<file path="src/rtl/vga_text_pkg.sv">
// vga_text_pkg: shared control codes, FSM/cursor enums and default geometry for the text console
package vga_text_pkg;
    localparam int N_COL_DEF = 80;
    localparam int N_ROW_DEF = 30;
    localparam logic [7:0] CHR_BS = 8'h08;
    localparam logic [7:0] CHR_LF = 8'h0A;
    localparam logic [7:0] CHR_FF = 8'h0C;
    localparam logic [7:0] CHR_CR = 8'h0D;
    typedef enum logic [2:0] {ST_IDLE, ST_PUT, ST_SCR_RD, ST_SCR_WAIT, ST_SCR_WR, ST_CLR} state_e;
    typedef enum logic [2:0] {CUR_NOP, CUR_INC, CUR_LF, CUR_CR, CUR_BS, CUR_HOME} cur_cmd_e;
    function automatic logic is_printable(input logic [7:0] c);
        return c >= 8'h20 && c != 8'h7F;
    endfunction
endpackage

</file>
<file path="src/rtl/console_cursor.sv">
// console_cursor: row/col cursor counters driven by one-hot-in-time commands from the console FSM
module console_cursor
    import vga_text_pkg::*;
#(
    parameter int N_COL = N_COL_DEF,
    parameter int N_ROW = N_ROW_DEF
) (
    input  logic                     clk,
    input  logic                     rst,
    input  cur_cmd_e                 cmd,
    output logic [$clog2(N_ROW)-1:0] row,
    output logic [$clog2(N_COL)-1:0] col,
    output logic                     last_row_hit
);
    localparam int RW = $clog2(N_ROW);
    localparam int CW = $clog2(N_COL);
    localparam logic [RW-1:0] ROW_LAST = RW'(N_ROW - 1);
    localparam logic [CW-1:0] COL_LAST = CW'(N_COL - 1);

    logic [RW-1:0] row_q, row_d;
    logic [CW-1:0] col_q, col_d;
    logic          col_last;

    assign row = row_q;
    assign col = col_q;
    assign last_row_hit = row_q == ROW_LAST;
    assign col_last = col_q == COL_LAST;

    // Row saturates at the last row; the FSM scrolls the RAM instead of moving the cursor
    always_comb begin
        col_d = (cmd == CUR_HOME || cmd == CUR_CR) ? '0 :
                cmd == CUR_INC ? (col_last ? '0 : col_q + 1'b1) :
                (cmd == CUR_BS && col_q != '0) ? col_q - 1'b1 : col_q;
        row_d = cmd == CUR_HOME ? '0 :
                ((cmd == CUR_LF || (cmd == CUR_INC && col_last)) && !last_row_hit) ? row_q + 1'b1 : row_q;
    end

    // Cursor registers
    always_ff @(posedge clk or posedge rst) begin
        if (rst) begin
            row_q <= '0;
            col_q <= '0;
        end else begin
            row_q <= row_d;
            col_q <= col_d;
        end
    end
endmodule

</file>
<file path="src/rtl/text_console_writer.sv">
// text_console_writer: byte stream to character-RAM writer with cursor, scroll and clear; TEXT_CONSOLE_VBLANK_SYNC_EN gates RAM strobes to vBlank
module text_console_writer
    import vga_text_pkg::*;
#(
    parameter int          N_COL          = N_COL_DEF,
    parameter int          N_ROW          = N_ROW_DEF,
    parameter int          TEXTADDR_WIDTH = $clog2(N_COL * N_ROW),
    parameter int          RD_LATENCY     = 1,
    parameter logic [7:0]  BLANK_CHAR     = 8'h20
) (
    input  logic                     cpu_clk,
    input  logic                     rst_p,
    input  logic                     in_valid,
    output logic                     in_ready,
    input  logic [7:0]               in_char,
    input  logic [7:0]               in_attr,
    input  logic                     vBlank,
    output logic [15:0]              cpu_addr,
    output logic                     cpu_we,
    output logic                     cpu_oe,
    output logic [15:0]              cpu_dataIn,
    input  logic [15:0]              cpu_dataOut,
    output logic                     busy,
    output logic [$clog2(N_ROW)-1:0] cursor_row,
    output logic [$clog2(N_COL)-1:0] cursor_col
);
    localparam int CELLS = N_COL * N_ROW;
    localparam int IW = $clog2(CELLS);
    localparam int CW = $clog2(N_COL);
    localparam logic [IW-1:0] CELL_LAST = IW'(CELLS - 1);
    localparam logic [IW-1:0] SCR_LAST  = IW'(CELLS - N_COL - 1);
    localparam logic [IW-1:0] CLR_FIRST = IW'(CELLS - N_COL);
    localparam logic [CW-1:0] COL_LAST  = CW'(N_COL - 1);
    localparam logic [7:0]    WAIT_LAST = 8'(RD_LATENCY - 1);

    state_e        state_q, state_d;
    logic [IW-1:0] idx_q, idx_d;
    logic [7:0]    wcnt_q, wcnt_d, attr_q, attr_d, char_q, char_d;
    logic          cpu_we_q, cpu_we_d, cpu_oe_q, cpu_oe_d;
    logic [15:0]   addr_q, addr_d, data_q, data_d;
    logic [31:0]   lin;
    cur_cmd_e      cmd;
    logic          accept, fired, go, stall, last_row_hit;

    function automatic logic [15:0] to_addr(input logic [31:0] a);
        return 16'(a[TEXTADDR_WIDTH-1:0]);
    endfunction

`ifdef TEXT_CONSOLE_VBLANK_SYNC_EN
    assign go = vBlank;
`else
    logic unused_vblank;
    assign unused_vblank = vBlank;
    assign go = 1'b1;
`endif

    assign in_ready   = state_q == ST_IDLE && !rst_p;
    assign accept     = in_valid && in_ready;
    assign fired      = cpu_we_q | cpu_oe_q;
    assign busy       = state_q != ST_IDLE;
    assign cpu_we     = cpu_we_q;
    assign cpu_oe     = cpu_oe_q;
    assign cpu_addr   = addr_q;
    assign cpu_dataIn = data_q;

    console_cursor #(.N_COL(N_COL), .N_ROW(N_ROW)) u_cursor (
        .clk          (cpu_clk),
        .rst          (rst_p),
        .cmd          (cmd),
        .row          (cursor_row),
        .col          (cursor_col),
        .last_row_hit (last_row_hit)
    );

    // State register
    always_ff @(posedge cpu_clk or posedge rst_p) begin
        if (rst_p) state_q <= ST_IDLE;
        else state_q <= state_d;
    end

    // Next state: access states advance only once their strobe has actually gone out
    always_comb begin
        state_d = state_q;
        idx_d   = idx_q;
        wcnt_d  = wcnt_q;
        cmd     = CUR_NOP;
        attr_d  = accept ? in_attr : attr_q;
        char_d  = accept ? in_char : char_q;
        case (state_q)
            ST_IDLE: if (accept) begin
                if (is_printable(in_char)) state_d = ST_PUT;
                else if (in_char == CHR_CR) cmd = CUR_CR;
                else if (in_char == CHR_BS) cmd = CUR_BS;
                else if (in_char == CHR_LF) begin
                    cmd     = CUR_LF;
                    state_d = last_row_hit ? ST_SCR_RD : ST_IDLE;
                    idx_d   = '0;
                end else if (in_char == CHR_FF) begin
                    state_d = ST_CLR;
                    idx_d   = '0;
                end
            end
            ST_PUT: if (fired) begin
                cmd     = CUR_INC;
                state_d = (last_row_hit && cursor_col == COL_LAST) ? ST_SCR_RD : ST_IDLE;
                idx_d   = '0;
            end
            ST_SCR_RD: if (fired) begin
                state_d = ST_SCR_WAIT;
                wcnt_d  = '0;
            end
            ST_SCR_WAIT: begin
                wcnt_d  = wcnt_q + 8'd1;
                state_d = wcnt_q == WAIT_LAST ? ST_SCR_WR : ST_SCR_WAIT;
            end
            ST_SCR_WR: if (fired) begin
                state_d = idx_q == SCR_LAST ? ST_CLR : ST_SCR_RD;
                idx_d   = idx_q == SCR_LAST ? CLR_FIRST : idx_q + 1'b1;
            end
            ST_CLR: if (fired) begin
                state_d = idx_q == CELL_LAST ? ST_IDLE : ST_CLR;
                idx_d   = idx_q + 1'b1;
                cmd     = (idx_q == CELL_LAST && char_q == CHR_FF) ? CUR_HOME : CUR_NOP;
            end
            default: state_d = ST_IDLE;
        endcase
    end

    // Registered RAM outputs for the state being entered; a stalled access keeps its address and data
    always_comb begin
        lin      = 32'(cursor_row) * 32'(N_COL) + 32'(cursor_col);
        stall    = state_d == state_q && !fired &&
                   (state_q == ST_PUT || state_q == ST_SCR_RD || state_q == ST_SCR_WR || state_q == ST_CLR);
        cpu_we_d = go && (state_d == ST_PUT || state_d == ST_SCR_WR || state_d == ST_CLR);
        cpu_oe_d = go && state_d == ST_SCR_RD;
        addr_d   = stall ? addr_q :
                   state_d == ST_PUT ? to_addr(lin) :
                   state_d == ST_SCR_RD ? to_addr(32'(idx_d) + 32'(N_COL)) :
                   (state_d == ST_SCR_WR || state_d == ST_CLR) ? to_addr(32'(idx_d)) : addr_q;
        data_d   = stall ? data_q :
                   state_d == ST_PUT ? {attr_d, char_d} :
                   state_d == ST_SCR_WR ? cpu_dataOut :
                   state_d == ST_CLR ? {attr_d, BLANK_CHAR} : data_q;
    end

    // Datapath and output registers
    always_ff @(posedge cpu_clk or posedge rst_p) begin
        if (rst_p) begin
            idx_q    <= '0;
            wcnt_q   <= '0;
            attr_q   <= '0;
            char_q   <= '0;
            cpu_we_q <= 1'b0;
            cpu_oe_q <= 1'b0;
            addr_q   <= '0;
            data_q   <= '0;
        end else begin
            idx_q    <= idx_d;
            wcnt_q   <= wcnt_d;
            attr_q   <= attr_d;
            char_q   <= char_d;
            cpu_we_q <= cpu_we_d;
            cpu_oe_q <= cpu_oe_d;
            addr_q   <= addr_d;
            data_q   <= data_d;
        end
    end
endmodule

</file>
<file path="config.mk">
export PLATFORM = asap7
export DESIGN_NAME = text_console_writer
export DESIGN_NICKNAME = d
export VERILOG_FILES = /design/src/rtl/vga_text_pkg.sv /design/src/rtl/console_cursor.sv /design/src/rtl/text_console_writer.sv
export SDC_FILE = /design/constraint.sdc
export NUM_CORES = 1
export LEC_CHECK = 0
export BUFFER_PORTS_ARGS = -buffer_cell BUFx2_ASAP7_75t_R
export CAP_MARGIN = 20
export CELL_PAD_IN_SITES_DETAIL_PLACEMENT = 2
export CELL_PAD_IN_SITES_GLOBAL_PLACEMENT = 2
export CORE_ASPECT_RATIO = 0.75
export CORE_UTILIZATION = 42
export CORNER = TC
export CTS_CLUSTER_DIAMETER = 40
export DETAILED_ROUTE_END_ITERATION = 6
export PLACE_DENSITY_LB_ADDON = 0.1
export SETUP_SLACK_MARGIN = 15.0
export SKIP_LAST_GASP = 1
export SYNTH_ARGS = -nofsm -noshare
export SYNTH_HDL_FRONTEND = slang
export SYNTH_SLANG_ARGS = --single-unit
</file>
<file path="constraint.sdc">
# times in ps, capacitances in fF
create_clock -name cpu_clk -period 1390 [get_ports cpu_clk]
set_clock_uncertainty 15 [all_clocks]
set_input_delay 69.5 -clock cpu_clk [delete_from_list [all_inputs] [get_ports cpu_clk]]
set_output_delay 69.5 -clock cpu_clk [all_outputs]
set_load 10 [all_outputs]
</file>
; After elaboration in Yosys (flattened, before gate mapping)
; Cells that the tools add are included.
[op_classes]
n_addsub = 7
multipliers = 1
n_lt_le_gt_ge = 1
eq_ne = 26
n_mux = 52
n_bitwise = 2
n_reduce_logical = 33
[op_table]
columns = op, count
row1 = 12-bit 2-to-1 mux, 10
row2 = 16-bit 2-to-1 mux, 6
row3 = 3-bit 2-to-1 mux, 19
row4 = 12-bit case mux with 4 select lines, 1
row5 = 8-bit by 4-bit equality test with 1-bit output (second input constant), 5
row6 = 7-bit 2-to-1 mux, 4
row7 = 12-bit equality test (second input constant), 2
row8 = 8-bit 2-to-1 mux, 3
row9 = 3-bit equality test (second input constant), 6
row10 = 3-bit case mux with 6 select lines, 1
row11 = 8-bit case mux with 2 select lines, 1
row12 = 3-bit by 2-bit equality test with 1-bit output (second input constant), 5
row13 = 12-bit by 1-bit adder with 12-bit output (second input constant), 1
row14 = 12-bit by 7-bit adder with 12-bit output, 1
row15 = 12-bit by 7-bit adder with 12-bit output (second input constant), 1
row16 = 3-bit nonzero test, 4
row17 = 1-bit logical AND, 10
row18 = 5-bit 2-to-1 mux, 2
row19 = 3-bit by 1-bit equality test with 1-bit output (second input constant), 3
row20 = 3-bit case mux with 3 select lines, 1
row21 = 8-bit by 1-bit adder with 8-bit output (second input constant), 1
row22 = 8-bit by 6-bit greater-or-equal comparator with 1-bit output (second input constant), 1
row23 = 8-bit zero test, 1
row24 = 1-bit logical OR, 8
row25 = 18 further kinds, 25
[totals]
register_bits = 85
elab_cells = 133

; Logic depth before layout (Yosys ltp)
; Gate-level depths: netlist (run 1).
[depth]
ltp_word = 13
mapped_depth = 12
ltp_nobuf = 11

; Hierarchy
; From an unflattened synthesis (run 1), not the netlist that was laid out.
[unflattened]
hier_cells = 620
area_unflattened_um2 = 83.427
[modules_own_cells]
columns = module, instances, cells_per_inst, area_per_inst_um2, seq_area_each_um2
row1 = text_console_writer, 1, 504, 68.584, 26.157
row2 = console_cursor, 1, 116, 14.842, 4.549

; Least setup slack after synthesis (run 1)
; Ideal clock, no wire load.
[synth_path]
path_type = input to register
from = in rst_p
to = reg addr_q[9], in the netlist cpu_addr[9]
setup_time_ps = 8.7
arrival_ps = 624.7
required_time_ps = 1366.3
setup_slack_ps = 741.5
cell_stages = 10
path_buffers = 1
cell_sequence = INVx1 AND4x1 BUFx3 AND3x4 OAI22x1 AND2x2 OA211x2 XOR2x1 OA211x2 AO21x1
[synth_between]
elab_cells_between_ends = 22
cone_classes = add/sub: 1 / eq/ne: 5 / mux: 7 / bitwise: 1 / reduce/logical: 8
[synth_lines]
columns = element, line
row1 = from (decl), text_console_writer.sv:12  ; input logic rst_p,
row2 = 1-bit zero test (no line), -
row3 = 1-bit logical AND, text_console_writer.sv:57  ; assign in_ready = state_q == ST_IDLE && !rst_p;
row4 = 1-bit logical AND, text_console_writer.sv:58  ; assign accept = in_valid && in_ready;
row5 = 12-bit 2-to-1 mux, text_console_writer.sv:90  ; ST_IDLE: if (accept) begin
row6 = 12-bit case mux with 4 select lines, text_console_writer.sv:89  ; case (state_q)
row7 = via idx_d[4], text_console_writer.sv:37  ; logic [IW-1:0] idx_q, idx_d;
row8 = 12-bit by 7-bit adder with 12-bit output, text_console_writer.sv:138  ; state_d == ST_SCR_RD ? to_addr(32'(idx_d) + 32'(N_COL)) :
row9 = 16-bit 2-to-1 mux, text_console_writer.sv:138
row10 = 16-bit 2-to-1 mux, text_console_writer.sv:137  ; state_d == ST_PUT ? to_addr(lin) :
row11 = to (signal assigned), text_console_writer.sv:164  ; addr_q <= addr_d;
row12 = to (decl), text_console_writer.sv:40  ; logic [15:0] addr_q, addr_d, data_q, data_d;
; The timed path passes the listed nets, and every way through them passes these cells. The select of a mux whose other input is x is not followed.
; A chain may end at the register's enable or synchronous reset.

; Final worst setup path (run 1)
[layout_path]
from = reg state_q[2]
to = reg addr_q[11], in the netlist cpu_addr[11]
[layout_between]
elab_chain_len = 12
elab_cells_between_ends = 39
cone_classes = add/sub: 1 / eq/ne: 10 / mux: 16 / bitwise: 1 / reduce/logical: 11
[layout_lines]
columns = element, line
row1 = from (decl), text_console_writer.sv:36  ; state_e state_q, state_d;
row2 = from (signal assigned), text_console_writer.sv:78  ; else state_q <= state_d;
row3 = "parallel branches: the longest is 12 deep, another holds 12-bit by 7-bit adder with 12-bit output", -
; Several ways; the timed one is not identified. The select of a mux whose other input is x is not followed.

==> results.toml, run 1 <==
[run_status]
status = "finished, final reports clean"

[sta]
maxSlewHeadroom_pct = 20.9
fin_crit_ps = 586
fmaxAchievable_mhz = 1710
hold_viol_final = 0
fin_setup_tns_ps = 0
maxSlewViolCount = 0
setup_violations = 0
rsz0062_at_grt = "false"
worst_pin_slew_ps = 253
hold-worst-slack_ps = 8.88
finalCritPeriodShare_pct = 42.2

[place]
dp.cells = 803
place_area_um2 = 87.8
io_buffers = 78
place_congestion = 0.575
dpl.hpwl_mm = 1.53

[logic_synthesis]
synth_ff_type = "DFFASRHQNx1"
syn_inst = 586
synth_area_leader_cell = "DFFASRHQNx1"
ys_warn_count = 1
ys_types = 48
ys_ff_latch = 81
synth.area.top_cells = "DFFASRHQNx1, AO21x1, INVx1, OA21x2, OA211x2"
avgSynthCellArea_um2 = 0.134
synth_top_area_share_pct = 39.2
netlist_area_um2 = 78.4
seq_area_frac_synth_pct = 39.2
async_flop_share_pct = 100

[drt]
num_vias = 6181
ant_nets = 0
wl_m2_um = 849
initialDrtViolationCount = 177
dr_wl_m4_um = 150
wl_per_cell_um = 2.43
route.m3.wl_um = 922
drtPass1Iterations = 4
routed_wl_mm = 1.99
viasPerCell = 7.55
drc = 0
top_layer_used = "M5"

[setup_path]
rrSetupSlack_ps = 804
crit_fanout = 21
cp_data_required_time_ps = 1424
arrival_ps = 620
worst-setup-path-type = "reg2reg"
cp-end-kind = "flop"
critPathLaunch = "state_q[2]$_DFF_PP0_"
r2r_start = "state_q[2]$_DFF_PP0_"
crit_path_start_kind = "flop"

[floorplanning]
die_h_um = 13.8
die_w_um = 17.8
io_pins = 84
num_rows = 43
coreArea_um2 = 182
initial_core_util_pct = 43.0
dieArea_um2 = 246

[cts]
cts_hold_buffers = 0
post_cts_resize_count = 0
htree_levels = 3
cts_setup_buffers = 0
clockBufferDepth = 2
cts_tree = "built"
clk_latency_ps = 66
root_buffer = "BUFx4"
cts_buffers = 9
clock-sinks = 81
clkSlewWorstSetupHoldPaths_ps = 26

[layout]
nNetsFinal = 767
drive_gt1_share_pct = 31.7
final_area_um2 = 89.7
fin_cells = 819
antenna_cells = 0
area_growth_pct = 14.4

[pwr]
leakagePower_nw = 64.5
p_per_area_mw_per_mm2 = 5420
p_total_mw = 0.486
vdd_drop_max_mv = 1.98

[global_routing]
track_usage_pct = 9.82
gr-total-overflow = 0
grt_max_degree = 43
grt_pass1_wl_mm = 3.14
grt_pass1_vias = 5965

[hold_path]
hold_path_class = "in2reg"
min-delay-start = "in_attr[6]"

[job]
drv_cap = 0
-- where the power goes --
| part | total (mW) | internal, mW | leakage [nW] | switching [mW] |
|---|---|---|---|---|
| clock | 0.0466 | 0.0217 | 2.28 | 0.0249 |
| sequential | 0.128 | 0.102 | 13.2 | 0.0263 |
| combinational | 0.311 | 0.121 | 49.1 | 0.190 |
-- cells in the final DEF (no fill, tap or decap), drive strengths merged, types with 4 or more instances in the layout --
master and instances:
OR3 33, BUF 92, NAND2 28, AND2 28
OA21 30, DFFASRHQN 81, OAI21 8, INV 83
TIELO 4, OR2 18, AOI21 10, OR4 22
OA211 25, XOR2 7, AND5 4, AO221 9
AO32 7, AOI22 6, AO21 52, XNOR2 15
OR5 4, TIEHI 81, AND4 7, NOR2 33
AND3 24
-- routing by layer --
metal	GRT usage [%]	up-vias
M7	0	-
M6	0	0
M5	2.59	0
M4	2.69	65
M3	18.6	308
M2	24.3	3584
M1	-	2224
-- sequential cells by signal, indices dropped and copies added, names as in the netlist, 3 cells and up --
name	cells
u_cursor.col	7
char_q	8
cpu_addr	12
state_q	3
idx_q	12
attr_q	8
cpu_dataIn	16
wcnt_q	8
u_cursor.row	5
-- cell usage after synthesis (2+ instances only) --
library cell and n:
NOR2x1 32, AND2x2 27, BUFx2 22, OA211x2 25
AND5x1 4, FAx1 3, AO21x1 51, AO31x2 3
AOI22x1 6, AND4x1 7, OR2x2 18, AO32x1 7
OA21x2 30, AO221x1 9, OAI22x1 3, INVx2 2
OAI21x1 8, AOI21x1 10, BUFx3 7, INVx1 78
AO22x1 3, XOR2x2 5, XNOR2x2 15, OR5x1 4
OR3x1 33, NAND2x1 27, OR4x1 21, AND3x1 23
DFFASRHQNx1 81, NOR3x1 3, XOR2x1 2
-- worst paths after layout --
path                       cells past startpoint                        end
max                                            9   cpu_addr[11]$_DFFE_PP0P_
min                                            2        attr_q[6]$_DFF_PP0_
max reg2reg                                    9   cpu_addr[11]$_DFFE_PP0P_
min reg2reg                                    1    cpu_addr[7]$_DFFE_PP0P_
max in group asynchronous                      3   cpu_addr[10]$_DFFE_PP0P_
min in group asynchronous                      2  cpu_dataIn[3]$_DFFE_PP0P_
-- worst max-delay path: stages (launching register included) --
cell	delay, ps
DFFASRHQNx1	115
INVx2	43
OR4x2	67
OR5x1	57
AO21x2	35
OA211x2	42
OA21x2	53
NOR2x1	74
OR3x1	31
OA211x2	26
-- cell families after synthesis --
logic type,after synthesis,share of synthesized area (%)
adders and majority gates,4,0.949
other,2,0.112
and+or+nand+nor,205,24.5
buffers and inverters,111,7.66
DFF,81,39.2
AOI/OAI and AO/OA,161,23.1
xor gates and xnor gates,22,4.54
-- cell type report --
class / instances / area [um2]
Tap cell: 86 / 2.51
Multi-Input combinational cell: 392 / 41.6
Clock buffer: 13 / 1.57
Clock inverter: 3 / 0.248
Sequential cell: 81 / 30.7
Fill cell: 1239 / 92.8
Timing Repair Buffer: 79 / 5.77
Inverter: 80 / 3.54
Tie cell: 85 / 3.72
-- per-stage QoR --
step,setup slack (ps),util (%)
4_1_cts,808,49.1
3_5_place_dp,784,48.1
5_1_grt,791,49.1
2_1_floorplan,742,-
6_report,804,49.1
3_3_place_gp,792,48.1
Power figures use the tool's default switching activity.
==> run 2, diff against run 1 <==
- ABC_AREA: not set -> 1
- CORE_UTILIZATION: 42 -> 35
- clock period: 1390 -> 524 ps (I/O delays scaled with it)
==> run 2 against run 1 <==
  * Utilization fell by 6.2 points
  * Register-to-register slack got worse by 760 ps
  * Sequential cell count did not move
  * Combinational power rose to 3.0 times the previous value
  * Critical path depth rose by 3
  * Clock power rose by 140%
  * Die area rose by 26%
  * Count of clock-buffer cells in the layout fell by 4
  * Cell count rose by 23%
  * Global-route usage fell by 1.4 points
  * First-iteration DRC count fell by 44%
  * Sequential power rose by 140%
  * Largest power group unchanged
  * Highest routed layer unchanged
==> results.toml, run 2 <==
[sta]
maxSlewViolCount = 0
hold_viol_final = 0
worst_pin_slew_ps = 242
rsz0062_at_grt = "false"
fmaxAchievable_mhz = 2090
fin_setup_tns_ps = 0
setup_violations = 0
finalCritPeriodShare_pct = 91.1
fin_crit_ps = 478
hold-worst-slack_ps = 4.84
maxSlewHeadroom_pct = 24.4

[setup_path]
critPathLaunch = "state_q[1]$_DFF_PP0_"
cp-end-kind = "flop"
crit_fanout = 13
arrival_ps = 511
crit_path_start_kind = "flop"
worst-setup-path-type = "reg2reg"
r2r_start = "state_q[1]$_DFF_PP0_"
cp_data_required_time_ps = 557

[cts]
htree_levels = 3
clkSlewWorstSetupHoldPaths_ps = 29
cts_tree = "built"
post_cts_resize_count = 0
clk_latency_ps = 68
clock-sinks = 81
cts_buffers = 9
clockBufferDepth = 2
root_buffer = "BUFx4"

[global_routing]
grt_pass1_wl_mm = 3.38
gr-total-overflow = 0
track_usage_pct = 8.43
grt_pass1_vias = 6643
grt_max_degree = 54

[job]
drv_cap = 0

[logic_synthesis]
avgSynthCellArea_um2 = 0.124
synth_top_area_share_pct = 36.0
synth_area_leader_cell = "DFFASRHQNx1"
syn_inst = 687
netlist_area_um2 = 85.2
synth_commonest_cells = "INVx1, NOR2x1, DFFASRHQNx1"
ys_types = 42
ys_warn_count = 1
ys_ff_latch = 81
synth_ff_type = "DFFASRHQNx1"
seq_area_frac_synth_pct = 36.0
yosysMostFrequentCell = "INVx1"
async_flop_share_pct = 100
synth.area.top_cells = "DFFASRHQNx1, NOR2x1, AO21x1, INVx1, NAND2x1"

[drt]
drtPass1Iterations = 3
wl_per_cell_um = 2.11
viasPerCell = 6.44
num_vias = 6488
drc = 0
routed_wl_mm = 2.13
initialDrtViolationCount = 100
ant_nets = 0

[floorplanning]
dieArea_um2 = 311
io_pins = 84
initial_core_util_pct = 35.8
coreArea_um2 = 238
die_w_um = 20.0
die_h_um = 15.5
num_rows = 49

[layout]
num-fill-cells = 1618
largest_reg_flops = 16
area_growth_pct = 19.9
final_area_um2 = 102
drive_gt1_share_pct = 30.4
nNetsFinal = 943
antenna_cells = 0
fin_cells = 1007
final_common_cell = "BUFx2"
final_cell_mix = "BUFx2, INVx1, NOR2x1, DFFASRHQNx1, TIEHIx1"

[place]
dp.cells = 932
place_area_um2 = 96.1
io_buffers = 78
place_congestion = 0.566
dpl.hpwl_mm = 1.62

[hold_path]
min-delay-start = "in_char[6]"
hold_path_class = "in2reg"

[pwr]
vdd_drop_max_mv = 2.89
p_per_area_mw_per_mm2 = 13100
leakagePower_nw = 74.6

[run_status]
status = "finished, final reports clean"
## run 2: area by class of cell
cell class                      count  area (um2)  area share [%]
Clock inverter                      7       0.875           0.856
Tap cell                           98        2.86            2.80
Sequential cell                    81        30.7            30.0
Tie cell                           85        3.72            3.64
Clock buffer                        9       0.919           0.899
Inverter                          121        5.48            5.36
Timing Repair Buffer              149        11.2            10.9
Multi-Input combinational cell    457        46.5            45.5
## run 2: cells by family (layout without fill, tap and decap cells)
family / Yosys count / in the layout / synth area share (%)
and+or+nand+nor: 279 / 279 / 31.3
other: 2 / 85 / 0.103
xor gates and xnor gates: 17 / 17 / 3.20
DFF: 81 / 81 / 36.0
adders and majority gates: 4 / 4 / 0.873
buffers and inverters: 147 / 286 / 9.29
AOI/OAI and AO/OA: 157 / 157 / 19.2
## run 2: worst max-delay path, cell delays in order, from the launching register on
cell         delay (ps)
DFFASRHQNx1          95
INVx3                26
NOR2x2               24
NAND2x2              26
NOR2x2               27
NAND2x1              26
AOI21x1              20
OR3x2                47
NAND2x2              14
AO21x1               52
BUFx6f               43
NOR2x1               19
AOI21x1              15
## run 2: what timing repair did
| item | 4_1_cts | 5_1_grt |
|---|---|---|
| hold buffers | 58 | 1 |
| endpoints found under the hold margin | 24 | 1 |
| setup buffers | 0 | 0 |
## run 2: where the power goes
group,internal [mW],leakage (nW),switching (mW)
Sequential,0.252,13.0,0.0516
Combinational,0.327,59.7,0.593
Clock,0.0387,1.86,0.0743
Total,0.618,74.6,0.719
## run 2: path summary, 6_finish.rpt
kind | slack [ps] | depth (start not counted) | endpoint
max | 46 | 12 | cpu_addr[3]$_DFFE_PP0P_
min in group asynchronous | 9 | 2 | cpu_dataIn[0]$_DFFE_PP0P_
min | 5 | 4 | char_q[6]$_DFF_PP0_
min reg2reg | 50 | 1 | u_cursor.row[3]$_DFFE_PP0P_
max reg2reg | 46 | 12 | cpu_addr[3]$_DFFE_PP0P_
max in group asynchronous | 362 | 3 | idx_q[7]$_DFF_PP0_
## run 2: metal layers
metal	GRT usage (%)	wire length, um	up-vias
M1	-	-	2515
M2	19.8	936	3678
M3	17.2	1030	227
M4	1.90	91	68
M5	2.04	67	0
M6	0	0	0
M7	0	0	-
## run 2: stage by stage
step           power [mW]  utilization [%]  worst slack [ps]
2_1_floorplan        1.10                -              76.5
3_3_place_gp         1.20             40.4              53.7
3_5_place_dp         1.21             40.4              48.7
4_1_cts              1.35             42.9              46.6
5_1_grt              1.40             43.0              25.4
6_report             1.34             43.0              46.4
==> run 3, diff against run 2 <==
- ABC_AREA: 1 -> not set
- CORE_UTILIZATION: 35 -> 25
==> run 3 against run 2 <==
  * Setup slack about the same
  * Total power down 0.85%
  * Count of clock-buffer cells in the layout up 3
==> results.toml, run 3 (same netlist as run 1, synthesis figures left out) <==
[floorplanning]
dieArea_um2 = 389
num_rows = 56
coreArea_um2 = 309
die_h_um = 17.3
die_w_um = 22.4
initial_core_util_pct = 25.4
io_pins = 84

[cts]
root_buffer = "BUFx4"
clk_latency_ps = 67
clkSlewWorstSetupHoldPaths_ps = 28
post_cts_resize_count = 0
htree_levels = 3
cts_setup_buffers = 0
clockBufferDepth = 2
cts_tree = "built"
cts_buffers = 9
clock-sinks = 81

[pwr]
leakagePower_nw = 72.4
vdd_drop_max_mv = 2.76
p_per_area_mw_per_mm2 = 13700

[layout]
antenna_cells = 0
fin_cells = 931
multi_input_area_um2 = 41.6
final_area_um2 = 96.8
num-fill-cells = 1789
largest_reg_flops = 16
nNetsFinal = 853
drive_gt1_share_pct = 38.8
final_cell_mix = "BUFx2, DFFASRHQNx1, TIEHIx1, INVx1, AO21x1"
register_area_um2 = 30.7
final_common_cell = "BUFx2"
area_growth_pct = 23.5

[place]
place_area_um2 = 90.7
post-place-ws_ps = 44.7
io_buffers = 78
dp.cells = 853
place_congestion = 0.558
dpl.hpwl_mm = 1.73

[setup_path]
crit_fanout = 14
reg2reg_depth = 9
worst-setup-path-type = "reg2reg"
cp_data_required_time_ps = 560
rrSetupSlack_ps = 46
arrival_ps = 513
crit_path_start_kind = "flop"
cp-end-kind = "flop"

[run_status]
status = "finished, final reports clean"

[global_routing]
gr-total-overflow = 0
grt_pass1_vias = 6302
grt_max_degree = 55
grt_pass1_wl_mm = 3.45
track_usage_pct = 7.04

[drt]
drc = 0
route.m3.wl_mm = 1.05
drtPass1Iterations = 3
dr_wl_m4_um = 96
num_vias = 6493
ant_nets = 0
wl_m2_mm = 1.06
routed_wl_mm = 2.27
viasPerCell = 6.97
wl_per_cell_um = 2.44
initialDrtViolationCount = 87

[sta]
maxSlewHeadroom_pct = 45.1
hold_viol_final = 0
fin_crit_ps = 478
worst_pin_slew_ps = 176
fmaxAchievable_mhz = 2090
maxSlewViolCount = 0
setup_violations = 0
rsz0062_at_grt = "false"
setup_ws_ps = 46.4
fin_setup_tns_ps = 0
finalCritPeriodShare_pct = 91.1

[job]
drv_cap = 0

[hold_path]
hold_path_class = "in2async"
-- run 3: worst max-delay path, stage by stage, from the launching register on --
cell	delay [ps]
DFFASRHQNx1	80
AND2x4	44
OR4x2	54
OR5x1	54
AO21x2	35
OA211x2	42
OA21x2	33
NOR2x1	42
BUFx3	38
AO21x1	21
-- run 3: what timing repair did --
| action | in CTS | in global routing |
|---|---|---|
| endpoints found under the hold margin | 58 | 1 |
| hold buffers | 61 | 1 |
| setup endpoints to repair | 0 | 0 |
-- run 3: layout make-up --
| type | instances | share of cell area [%] |
|---|---|---|
| multi-input cells | 392 | 43.0 |
| flip-flops and latches | 81 | 31.7 |
| repair buffers | 165 | 12.8 |
| tie cells | 85 | 3.84 |
| inverters | 80 | 3.66 |
| well taps | 112 | 3.37 |
| clock buffers | 12 | 1.31 |
| clock inverters | 4 | 0.331 |
-- run 3: path summary, 6_finish.rpt --
| check | start | end |
|---|---|---|
| setup / recovery | cpu_we$_DFF_PP0_ | cpu_addr[1]$_DFFE_PP0P_ |
| hold reg to reg | cpu_addr[5]$_DFFE_PP0P_ | cpu_addr[5]$_DFFE_PP0P_ |
| setup reg to reg | cpu_we$_DFF_PP0_ | cpu_addr[1]$_DFFE_PP0P_ |
| min in group cpu_clk | cpu_dataOut[10] | cpu_dataIn[10]$_DFFE_PP0P_ |
| hold / removal | rst_p | idx_q[7]$_DFF_PP0_ |
| max in group asynchronous | rst_p | cpu_dataIn[14]$_DFFE_PP0P_ |
-- run 3: power by group --
group | switching [mW] | internal [mW]
clock | 0.0698 | 0.0460
sequential | 0.0575 | 0.270
combinational | 0.524 | 0.358
total | 0.652 | 0.674
-- run 3: per-layer routing --
| metal | up-vias | track usage, % | share of wire, % |
|---|---|---|---|
| M5 | 0 | 1.59 | 2.7 |
| M7 | - | 0 | 0 |
| M1 | 2395 | - | - |
| M6 | 0 | 0 | 0 |
| M3 | 220 | 13.5 | 46 |
| M4 | 76 | 1.81 | 4.2 |
| M2 | 3802 | 17.6 | 47 |
-- run 3: through the flow --
step           utilization (%)  total power, mW  hold slack [ps]
2_1_floorplan                -             1.07             20.6
3_3_place_gp              29.4             1.20             38.2
3_5_place_dp              29.4             1.21             38.5
4_1_cts                   31.3             1.34             1.77
5_1_grt                   31.4             1.38            0.164
6_report                  31.4             1.33             4.54
